==> src/rtl/spi_master_param.sv <==
// rtl/spi_master_param.sv - parametrised full-duplex SPI master, per-transfer CPOL/CPHA and chip select
// Optional feature macro: SPI_MASTER_LSB_FIRST_EN adds the lsb_first input (LSB-first shifting).
module spi_master_param #(
  parameter int DATA_W   = 8,
  parameter int CLK_DIV  = 4,
  parameter int NUM_CS   = 2,
  parameter int CS_SETUP = 2,
  parameter int CS_HOLD  = 2,
  localparam int CSW     = (NUM_CS > 1) ? $clog2(NUM_CS) : 1
) (
  input  logic              clk,
  input  logic              rst,
  input  logic              tx_valid,
  output logic              tx_ready,
  input  logic [DATA_W-1:0] tx_data,
  input  logic [CSW-1:0]    cs_sel,
  input  logic              cpol,
  input  logic              cpha,
`ifdef SPI_MASTER_LSB_FIRST_EN
  input  logic              lsb_first,
`endif
  output logic              rx_valid,
  output logic [DATA_W-1:0] rx_data,
  output logic              busy,
  output logic              sclk,
  output logic              mosi,
  input  logic              miso,
  output logic [NUM_CS-1:0] cs_n
);

  localparam int CNT_MAX = (CLK_DIV > CS_SETUP) ? ((CLK_DIV > CS_HOLD) ? CLK_DIV : CS_HOLD)
                                                : ((CS_SETUP > CS_HOLD) ? CS_SETUP : CS_HOLD);
  localparam int CNT_W   = $clog2(CNT_MAX + 1);
  localparam int EDGES   = 2 * DATA_W;
  localparam int EDGE_W  = $clog2(EDGES + 1);

  typedef enum logic [1:0] {ST_IDLE, ST_SETUP, ST_XFER, ST_HOLD} state_e;

  state_e            state_q, state_d;
  logic [CNT_W-1:0]  cnt_q, cnt_d;
  logic [EDGE_W-1:0] edge_q, edge_d;
  logic [DATA_W-1:0] tx_sh_q, tx_sh_d;
  logic [DATA_W-1:0] rx_sh_q, rx_sh_d;
  logic [DATA_W-1:0] rx_data_q, rx_data_d;
  logic              cpha_q, cpha_d;
  logic              lsb_q, lsb_d;
  logic              sclk_q, sclk_d;
  logic              mosi_q, mosi_d;
  logic              rx_valid_q, rx_valid_d;
  logic [NUM_CS-1:0] cs_n_q, cs_n_d;

  logic              lsb_in;
  logic [EDGE_W-1:0] edge_num;
  logic              leading, last_edge, sample, advance;

`ifdef SPI_MASTER_LSB_FIRST_EN
  assign lsb_in = lsb_first;
`else
  assign lsb_in = 1'b0;
`endif

  // Out-of-range selects decode to no active line; the transfer still runs.
  function automatic logic [NUM_CS-1:0] cs_decode(input logic [CSW-1:0] sel);
    logic [NUM_CS-1:0] v;
    for (int i = 0; i < NUM_CS; i++) v[i] = (int'(sel) != i);
    return v;
  endfunction

  always_comb begin
    state_d    = state_q;
    cnt_d      = cnt_q;
    edge_d     = edge_q;
    tx_sh_d    = tx_sh_q;
    rx_sh_d    = rx_sh_q;
    rx_data_d  = rx_data_q;
    cpha_d     = cpha_q;
    lsb_d      = lsb_q;
    sclk_d     = sclk_q;
    mosi_d     = mosi_q;
    cs_n_d     = cs_n_q;
    rx_valid_d = 1'b0;
    edge_num   = edge_q + EDGE_W'(1);
    leading    = edge_num[0];
    last_edge  = (edge_num == EDGE_W'(EDGES));
    sample     = (leading != cpha_q);
    advance    = !sample && !(cpha_q ? (edge_num == EDGE_W'(1)) : last_edge);

    case (state_q)
      ST_IDLE: begin
        sclk_d = cpol;
        mosi_d = 1'b0;
        cs_n_d = '1;
        if (tx_valid && tx_ready) begin
          state_d = ST_SETUP;
          cnt_d   = '0;
          edge_d  = '0;
          tx_sh_d = tx_data;
          rx_sh_d = '0;
          cpha_d  = cpha;
          lsb_d   = lsb_in;
          mosi_d  = lsb_in ? tx_data[0] : tx_data[DATA_W-1];
          cs_n_d  = cs_decode(cs_sel);
        end
      end
      ST_SETUP: begin
        if (cnt_q == CNT_W'(CS_SETUP - 1)) begin
          state_d = ST_XFER;
          cnt_d   = '0;
        end else begin
          cnt_d = cnt_q + CNT_W'(1);
        end
      end
      ST_XFER: begin
        // Each SCLK edge lands at the end of a CLK_DIV-cycle half period.
        if (cnt_q == CNT_W'(CLK_DIV - 1)) begin
          cnt_d  = '0;
          sclk_d = !sclk_q;
          edge_d = edge_num;
          if (sample) begin
            rx_sh_d = lsb_q ? {miso, rx_sh_q[DATA_W-1:1]} : {rx_sh_q[DATA_W-2:0], miso};
          end
          if (advance) begin
            tx_sh_d = lsb_q ? (tx_sh_q >> 1) : (tx_sh_q << 1);
            mosi_d  = lsb_q ? tx_sh_q[1] : tx_sh_q[DATA_W-2];
          end
          if (last_edge) state_d = ST_HOLD;
        end else begin
          cnt_d = cnt_q + CNT_W'(1);
        end
      end
      ST_HOLD: begin
        if (cnt_q == CNT_W'(CS_HOLD - 1)) begin
          state_d    = ST_IDLE;
          cnt_d      = '0;
          cs_n_d     = '1;
          mosi_d     = 1'b0;
          rx_valid_d = 1'b1;
          rx_data_d  = rx_sh_q;
        end else begin
          cnt_d = cnt_q + CNT_W'(1);
        end
      end
      default: state_d = ST_IDLE;
    endcase
  end

  always_ff @(posedge clk) begin
    if (rst) begin
      state_q    <= ST_IDLE;
      cnt_q      <= '0;
      edge_q     <= '0;
      tx_sh_q    <= '0;
      rx_sh_q    <= '0;
      rx_data_q  <= '0;
      cpha_q     <= 1'b0;
      lsb_q      <= 1'b0;
      sclk_q     <= 1'b0;
      mosi_q     <= 1'b0;
      rx_valid_q <= 1'b0;
      cs_n_q     <= '1;
    end else begin
      state_q    <= state_d;
      cnt_q      <= cnt_d;
      edge_q     <= edge_d;
      tx_sh_q    <= tx_sh_d;
      rx_sh_q    <= rx_sh_d;
      rx_data_q  <= rx_data_d;
      cpha_q     <= cpha_d;
      lsb_q      <= lsb_d;
      sclk_q     <= sclk_d;
      mosi_q     <= mosi_d;
      rx_valid_q <= rx_valid_d;
      cs_n_q     <= cs_n_d;
    end
  end

  assign tx_ready = (state_q == ST_IDLE) && !rst;
  assign busy     = (state_q != ST_IDLE);
  assign sclk     = sclk_q;
  assign mosi     = mosi_q;
  assign cs_n     = cs_n_q;
  assign rx_valid = rx_valid_q;
  assign rx_data  = rx_data_q;

endmodule

==> config.mk <==
export PLATFORM = asap7
export DESIGN_NAME = spi_master_param
export DESIGN_NICKNAME = d
export VERILOG_FILES = /design/src/rtl/spi_master_param.sv
export SDC_FILE = /design/constraint.sdc
export NUM_CORES = 1
export LEC_CHECK = 0
export ABC_AREA = 1
export BUFFER_PORTS_ARGS = -buffer_cell BUFx2_ASAP7_75t_R
export CAP_MARGIN = 20
export CORE_AREA = 3 3 13.3 16
export CORNER = BC
export CTS_CLUSTER_DIAMETER = 8
export DETAILED_ROUTE_END_ITERATION = 7
export DIE_AREA = 0 0 16.3 19
export PLACE_DENSITY_LB_ADDON = 0.25
export RECOVER_POWER = 100
export SKIP_LAST_GASP = 1
export SLEW_MARGIN = 5
export SYNTH_ARGS = -nofsm -noshare
export SYNTH_HDL_FRONTEND = slang
export SYNTH_SLANG_ARGS = --single-unit
==> constraint.sdc <==
# times in ps, capacitances in fF
create_clock -name clk -period 250 [get_ports clk]
set_input_delay 62.5 -clock clk [delete_from_list [all_inputs] [get_ports clk]]
set_output_delay 62.5 -clock clk [all_outputs]
set_load 1 [all_outputs]
==> flow_summary.ini, run 1 <==
[run_status]
outcome = complete, no violations

[die]
core_um2 = 130
die_area_um2 = 310
ios = 30
row_count = 47
fp.dieH_um = 19
dieWidth_um = 16.3
start_util_pct = 24.7

[sta]
min_period_ps = 233
setup_tns_ps = 0
worst_slew_pin_slew_ps = 108
rsz0062_at_grt = no
slew-limit-headroom_pct = 66.3
finalSetupViolCount = 0
period_share_pct = 93.0
drv_slew = 0
hold_viol = 0
timing.hold.ws_ps = 33.7
skew_ps = 3.07
fmax_ghz = 4.30

[setup_path]
cpPeakStageDelay_ps = 61
cp.arrival_ps = 263
rr_startpoint = state_q[0]$_SDFFE_PP0P_
crit_fanout = 15
r2r_slack_ps = 17
r2r_end = rx_sh_q[1]$_SDFFE_PP0P_
crit_path_cell_trace = AND2x4 > INVx1 > AO21x1 > INVx3 > NOR2x2 > BUFx6f > AO21x1 > AOI21x1
cp-start-kind = flop
r2r_cells = 8
path_class = reg2reg
cp.required_ps = 280
cp_common_cell = AO21x1
cp_slowest_cell = DFFHQNx1
critPathCaptureType = flop

[pwr]
combPwrFrac_pct = 24.2
p_int_mw = 0.386
pwr-share-seq_pct = 46.4
power.static_leakage_nw = 21.2
p_sw_share_pct = 32.6
ir_drop_mv = 4.01
p_clk_share_pct = 29.5
power.net_switching_mw = 0.186
powerDensity_nw_per_um2 = 15300

[cells_and_area]
nets = 304
diodes = 0
area_growth_pct = 16.2
n_fill_cell = 630
drive_gt1_share_pct = 22.1
regArea_um2 = 11.4
multi_input_comb_area_um2 = 17.7
final_area_um2 = 37.5

[place]
io_buffer_count = 29
placed_area_um2 = 36.7
gp_congestion = 0.513
dp_hpwl_um = 504

[global_route]
grt_pass1_wl_um = 1050
grt_usage_pct = 2.64
grt_start_max_net_pins = 30
grt_pass1_vias = 2086
grt_overflow = 0

[routing]
ant_nets = 0
drt_iter0_markers = 23
drc = 0
wl_per_cell_um = 1.72
firstDrtPassIters = 2
drt-vias-per-instance = 5.63
totalWireLength_um = 659
route.vias.total = 2160

[synthesis]
synth_area_um2 = 32.2
async_reset_ff_share_pct = 0
yosys_register_bits = 39
synth_top_cell_area_share_pct = 35.3
synth_warnings = 1
syn_nets = 272
seq_area_frac_synth_pct = 35.3
synth.distinct_cells = 27
syn_area_per_cell_um2 = 0.125
yosysTopAreaCell = DFFHQNx1
netlist_top_cells_area = DFFHQNx1 35%, AOI21x1 12%, NAND3x1 8.0%, AO21x1 6.8%, OAI21x1 5.8%
yosysMostFrequentCell = DFFHQNx1
ys.flop_type = DFFHQNx1
synth_common_cells = 39 x DFFHQNx1, 36 x INVx1, 34 x AOI21x1, 25 x AO21x1
syn_inst = 257

[clock_network]
clk_path_buf_depth = 2
postCtsSetupBuffers = 0
clock_latency_ps = 43
clk_pin_slew_ps = 18
cts-root-buf = BUFx4
cts_resized = 0
cts_sinks = 39
cts_tree = done
cts_max_level = 2
cts_hold_buf = 0
numCtsBuffers = 5

[min_path]
hold_start = cpha
whs_path_depth = 2
whs_endpoint = cpha_q$_SDFFE_PP0P_
min_path_type = in2reg

[run]
drv_cap = 0
## critical path, delay by kind of cell (launching register included)
kind,cells,cell delay (ps)
AND/OR/NAND/NOR,2,45
buffers and inverters,3,49
flip-flops,1,61
AO/OA/AOI/OAI,3,56
## registers in the layout (all words and copies together) (netlist names)
signal,cells
cnt_q,3
cpha_q,1
cs_n,2
edge_q,5
mosi,1
rx_data,8
rx_sh_q,8
rx_valid,1
sclk,1
state_q,2
tx_sh_q,7
## per-layer routing
metal  global-route usage [%]  routed length (um)  vias to the layer above
M3                       4.75                 301                       69
M7                          0                   0                        -
M2                       5.65                 268                     1162
M1                          -                   -                      911
M6                          0                   0                        0
M4                       1.25                  56                       18
M5                       1.30                  33                        0
## layout make-up
class                           instances  area share, %
Multi-Input combinational cell        165           47.3
Sequential cell                        39           30.4
Timing Repair Buffer                   36           7.40
Tap cell                               94           7.32
Inverter                               42           5.14
Clock buffer                            6           1.99
Clock inverter                          2          0.467
## stage by stage
step / utilization [%] / total power, mW / worst slack, ps / cells
floorplan: - / 0.398 / 51.8 / 257
global placement: 28.2 / 0.416 / 34.2 / 376
detailed placement: 28.2 / 0.416 / 33.3 / 376
CTS: 28.9 / 0.580 / 27.8 / 384
global route: 28.8 / 0.589 / 8.85 / 384
finish: 28.8 / 0.572 / 17.4 / 384
## power by group through the flow
stage	combinational, mW	clock (mW)	sequential, mW
2_1_floorplan	0.125	0	0.272
3_3_place_gp	0.141	0	0.275
3_5_place_dp	0.142	0	0.275
4_1_cts	0.142	0.173	0.265
5_1_grt	0.146	0.178	0.266
6_report	0.138	0.168	0.265
## cell families after synthesis
| group | count (synthesis) | synth area share (%) |
|---|---|---|
| compound gates | 85 | 28.1 |
| xor+xnor | 2 | 0.995 |
| buf+inv | 53 | 9.46 |
| flops | 39 | 35.3 |
| simple gates | 78 | 26.1 |
## how the worst max path moves through the flow
| stage | slack [ps] | start | end |
|---|---|---|---|
| 6_report | 17 | state_q[0]$_SDFFE_PP0P_ | rx_sh_q[1]$_SDFFE_PP0P_ |
| 5_1_grt | 9 | state_q[0]$_SDFFE_PP0P_ | tx_sh_q[4]$_SDFFE_PP0P_ |
| 4_1_cts | 28 | state_q[1]$_SDFFE_PP0P_ | rx_sh_q[3]$_SDFFE_PP0P_ |
| 3_5_place_dp | 33 | state_q[1]$_SDFFE_PP0P_ | rx_sh_q[5]$_SDFFE_PP0P_ |
| 3_3_place_gp | 34 | state_q[1]$_SDFFE_PP0P_ | rx_sh_q[4]$_SDFFE_PP0P_ |
| 2_1_floorplan | 52 | state_q[0]$_SDFFE_PP0P_ | edge_q[1]$_SDFFE_PP0P_ |
## cells in the final DEF (no fill, tap or decap), drive strengths merged
master | synthesis | final
NAND3 | 16 | 16
AND3 | 17 | 17
OA21 | 7 | 7
DFFHQN | 39 | 39
AO32 | 1 | 1
NOR3 | 1 | 1
NAND2 | 19 | 19
NOR2 | 18 | 18
AO21 | 26 | 26
BUF | 11 | 42
AND2 | 2 | 2
INV | 42 | 44
OR4 | 3 | 3
OA211 | 1 | 1
OAI21 | 16 | 16
AOI21 | 34 | 34
XOR2 | 2 | 2
OR2 | 1 | 1
AND4 | 1 | 1
Note: power is estimated with default switching activity, not from simulation.
==> run 2: changes to the inputs <==
clock period = 210 ps   (was 250 ps; I/O delays follow)
==> run 2 against run 1 <==
Sequential share of layout area is 0.57 points lower. Total power is 26% higher. Global-route usage hardly changed. Clock power is 39% higher. Via count is 0.60% higher. Worst setup slack worse by 11 ps. Clock skew is 0.86 ps lower. Largest power group unchanged.
==> flow_summary.ini, run 2 (same netlist as run 1, synthesis figures left out) <==
[setup_path]
endpoint = rx_sh_q[3]$_SDFFE_PP0P_
crit_fanout = 22
critPathCaptureType = flop
cp.required_ps = 240
cp.arrival_ps = 234
path_class = reg2reg
r2r_end = rx_sh_q[3]$_SDFFE_PP0P_
cp-start-kind = flop
rr_startpoint = state_q[1]$_SDFFE_PP0P_
r2r_cells = 8
crit_start = state_q[1]$_SDFFE_PP0P_
r2r_slack_ps = 7

[cells_and_area]
area_growth_pct = 18.9
n_fill_cell = 614
layout_common_cells = 37 x INVx1, 36 x DFFHQNx1, 34 x AOI21x1, 30 x BUFx2, 25 x AO21x1
diodes = 0
nets = 309
drive_gt1_share_pct = 25.4
fin_util_pct = 29.4
final_common_cell = INVx1

[place]
gp_congestion = 0.533
io_buffer_count = 29
dp_hpwl_um = 515

[clock_network]
cts_sinks = 39
cts_tree = done
cts_max_level = 2
clock_latency_ps = 43
numCtsBuffers = 5
clk_pin_slew_ps = 19
cts_hold_buf = 0
clk_path_buf_depth = 2
cts-root-buf = BUFx4

[routing]
wl_per_cell_um = 1.70
firstDrtPassIters = 4
totalWireLength_um = 663
drt_iter0_markers = 34
drt-vias-per-instance = 5.59
drc = 0
route.vias.total = 2173
ant_nets = 0

[global_route]
grt_usage_pct = 2.66
grt_overflow = 0
grt_pass1_wl_um = 1070
grt_pass1_vias = 2066
grt_start_max_net_pins = 30

[run]
drv_cap = 0

[pwr]
p_total_mw = 0.720
powerDensity_nw_per_um2 = 18800
ir_drop_mv = 4.81
power.static_leakage_nw = 22.4

[die]
row_count = 47
dieWidth_um = 16.3
die_area_um2 = 310
core_um2 = 130
ios = 30
start_util_pct = 24.7
fp.dieH_um = 19

[sta]
hold_viol = 0
setup_tns_ps = 0
finalSetupViolCount = 0
slew-limit-headroom_pct = 67.7
min_period_ps = 203
period_share_pct = 96.7
drv_slew = 0
worst_slew_pin_slew_ps = 103
fmax_ghz = 4.92
skew_ps = 2.21
rsz0062_at_grt = no

[run_status]
outcome = complete, no violations

[min_path]
min_path_type = in2reg
whs_path_depth = 2
[run 2: worst min-delay path by stage]
stage	start	endpoint	slack, ps
2_1_floorplan	cs_n[1]$_SDFFE_PP1P_	cs_n[1]$_SDFFE_PP1P_	34
3_3_place_gp	cs_n[1]$_SDFFE_PP1P_	cs_n[1]$_SDFFE_PP1P_	35
3_5_place_dp	cs_n[0]$_SDFFE_PP1P_	cs_n[0]$_SDFFE_PP1P_	35
4_1_cts	cpha	cpha_q$_SDFFE_PP0P_	22
5_1_grt	cpha	cpha_q$_SDFFE_PP0P_	20
6_report	cpha	cpha_q$_SDFFE_PP0P_	23
[run 2: critical path: stages, from the launching register on]
cell,delay [ps]
DFFHQNx2,55
AND2x4,18
INVx3,5
AO21x2,22
INVx3,10
NOR2x2,12
BUFx6f,22
AO21x1,25
AOI21x1,9
[run 2: where the power goes]
part | total (mW) | switching, mW | internal, mW | leakage (nW)
logic | 0.173 | 0.107 | 0.0663 | 15.0
registers | 0.314 | 0.0115 | 0.302 | 6.46
clock network | 0.233 | 0.107 | 0.125 | 0.935
total | 0.720 | 0.226 | 0.494 | 22.4
[run 2: layout make-up]
type,count,area (um2),share of cell area [%]
Multi-Input combinational cell,165,17.8,46.5
Clock buffer,6,0.948,2.47
Timing Repair Buffer,41,3.32,8.68
Tap cell,94,2.74,7.15
Clock inverter,2,0.146,0.381
Inverter,42,1.94,5.06
Sequential cell,39,11.4,29.8
[run 2: what timing repair did]
action | CTS | global route
gates resized for setup | 0 | 3
setup buffers | 0 | 1
endpoints found under the setup margin | 0 | 8
[run 2: metal layers]
| metal | track usage (%) | vias to the layer above | wire, um |
|---|---|---|---|
| M4 | 1.33 | 22 | 60 |
| M2 | 5.49 | 1146 | 268 |
| M6 | 0 | 0 | 0 |
| M7 | 0 | - | 0 |
| M3 | 4.83 | 84 | 293 |
| M1 | - | 921 | - |
| M5 | 1.44 | 0 | 40 |
[run 2: stage by stage]
step | instance area (um2) | hold WS (ps) | worst slack [ps] | instances
after global routing | 38.3 | 20.3 | 1.19 | 389
after global placement | 37.1 | 35.3 | 10.5 | 380
after detailed placement | 37.1 | 35.2 | 11.0 | 380
after floorplan | 32.2 | 34.1 | 11.8 | 257
final | 38.3 | 22.5 | 6.88 | 389
after CTS | 38.2 | 21.5 | 4.26 | 388
==> run 3: changes to the inputs <==
CORE_AREA = 3 3 11.7 14.1   (was 3 3 13.3 16)
DIE_AREA = 0 0 14.7 17.1   (was 0 0 16.3 19)
GPL_ROUTABILITY_DRIVEN = 0   (was not set)
==> run 3 against run 2 <==
Routed wire length shrank 5.9%. Flip-flop and latch count is the same. Total power shrank 3.9%. Clock power shrank 13%. Final cell count shrank 2.6%. Global-route usage grew 0.49 points. Critical path type unchanged.
==> flow_summary.ini, run 3 (same netlist as run 1, synthesis figures left out) <==
[clock_network]
cts_hold_buf = 0
clk_path_buf_depth = 2
cts_sinks = 39
clk_pin_slew_ps = 19
clock_latency_ps = 43
cts-root-buf = BUFx4
cts_tree = done
cts_max_level = 2
cts_resized = 0
postCtsSetupBuffers = 0
numCtsBuffers = 5

[sta]
finalSetupViolCount = 0
hold_viol = 0
skew_ps = 2.63
period_share_pct = 94.8
timing.hold.ws_ps = 22.5
slew-limit-headroom_pct = 64.4
rsz0062_at_grt = no
setup_ws_ps = 10.8
min_period_ps = 199
fmax_ghz = 5.02
worst_slew_pin_slew_ps = 114
drv_slew = 0
setup_tns_ps = 0

[routing]
wl_per_cell_um = 1.65
totalWireLength_um = 624
ant_nets = 0
drc = 0
m3_length_um = 288
wl_m2_um = 247
firstDrtPassIters = 3
top_layer = M5
drt_iter0_markers = 45
route.vias.total = 2152
wl_m4_um = 53
drt-vias-per-instance = 5.68

[setup_path]
path_buf_inv = 0
critPathTopFamily = simple AND/OR/NAND/NOR gates
rr_startpoint = edge_q[1]$_SDFFE_PP0P_
cpPeakStageDelay_ps = 49
crit_path_cell_trace = NOR2x1 > NAND2x1 > OAI21x1 > OAI21x1 > NAND3x1 > AOI21x1
crit_fanout = 7
crit_start = edge_q[1]$_SDFFE_PP0P_
r2r_cells = 6
cp_common_cell = OAI21x1
cp.arrival_ps = 230
critPathCaptureType = flop
cp_slowest_cell = DFFHQNx1
path_class = reg2reg
cp.required_ps = 240
cp-start-kind = flop
r2r_slack_ps = 11
crit_cells = 6

[place]
placed_area_um2 = 37.1
pre_cts_slack_ps = 14.3
io_buffer_count = 29
dp_hpwl_um = 490
dp.cells = 371

[cells_and_area]
layout_common_cells = 38 x INVx1, 37 x DFFHQNx1, 34 x AOI21x1, 31 x BUFx2, 25 x AO21x1
diodes = 0
fin_util_pct = 40.5
nets = 313
area_growth_pct = 17.3
drive_gt1_share_pct = 25.4
final_area_um2 = 37.8
n_fill_cell = 512
final_common_cell = INVx1
finalNonFillerCells = 379

[pwr]
power.static_leakage_nw = 22.1
ir_drop_mv = 5.84
p_total_mw = 0.692
powerDensity_nw_per_um2 = 18300

[min_path]
whs_path_depth = 2
min_path_type = in2reg
hold_start = cpha

[run]
drv_cap = 0

[die]
row_count = 40
fp.dieH_um = 17.1
start_util_pct = 34.5
core_um2 = 93.3
dieWidth_um = 14.7
ios = 30
die_area_um2 = 251

[global_route]
grt_pass1_wl_um = 1030
grt_usage_pct = 3.15
grt_pass1_vias = 2116
grt_start_max_net_pins = 30
grt_overflow = 0

[run_status]
outcome = complete, no violations
run 3: cell type report:
type                    count  area, um2  share of cell area (%)
clock inverters             2      0.175                   0.463
multi-input cells         165       17.7                    46.8
flip-flops and latches     39       11.4                    30.2
repair buffers             45       3.54                    9.37
clock buffers               6      0.744                    1.97
inverters                  42       1.92                    5.09
well taps                  80       2.33                    6.17
run 3: path summary, 6_finish.rpt:
kind                             end
max          tx_sh_q[4]$_SDFFE_PP0P_
min              cpha_q$_SDFFE_PP0P_
max reg2reg  tx_sh_q[4]$_SDFFE_PP0P_
min reg2reg     cs_n[1]$_SDFFE_PP1P_
run 3: routing by layer:
metal / up-vias / GRT usage [%]
M6: 0 / 0
M5: 0 / 1.65
M1: 929 / -
M2: 1131 / 6.58
M7: - / 0
M3: 74 / 5.77
M4: 18 / 1.47
run 3: report_power, final:
| group | internal (mW) | switching, mW | total [mW] |
|---|---|---|---|
| Sequential | 0.302 | 0.00988 | 0.312 |
| Combinational | 0.0696 | 0.108 | 0.177 |
| Clock | 0.0957 | 0.107 | 0.203 |
| Total | 0.467 | 0.225 | 0.692 |
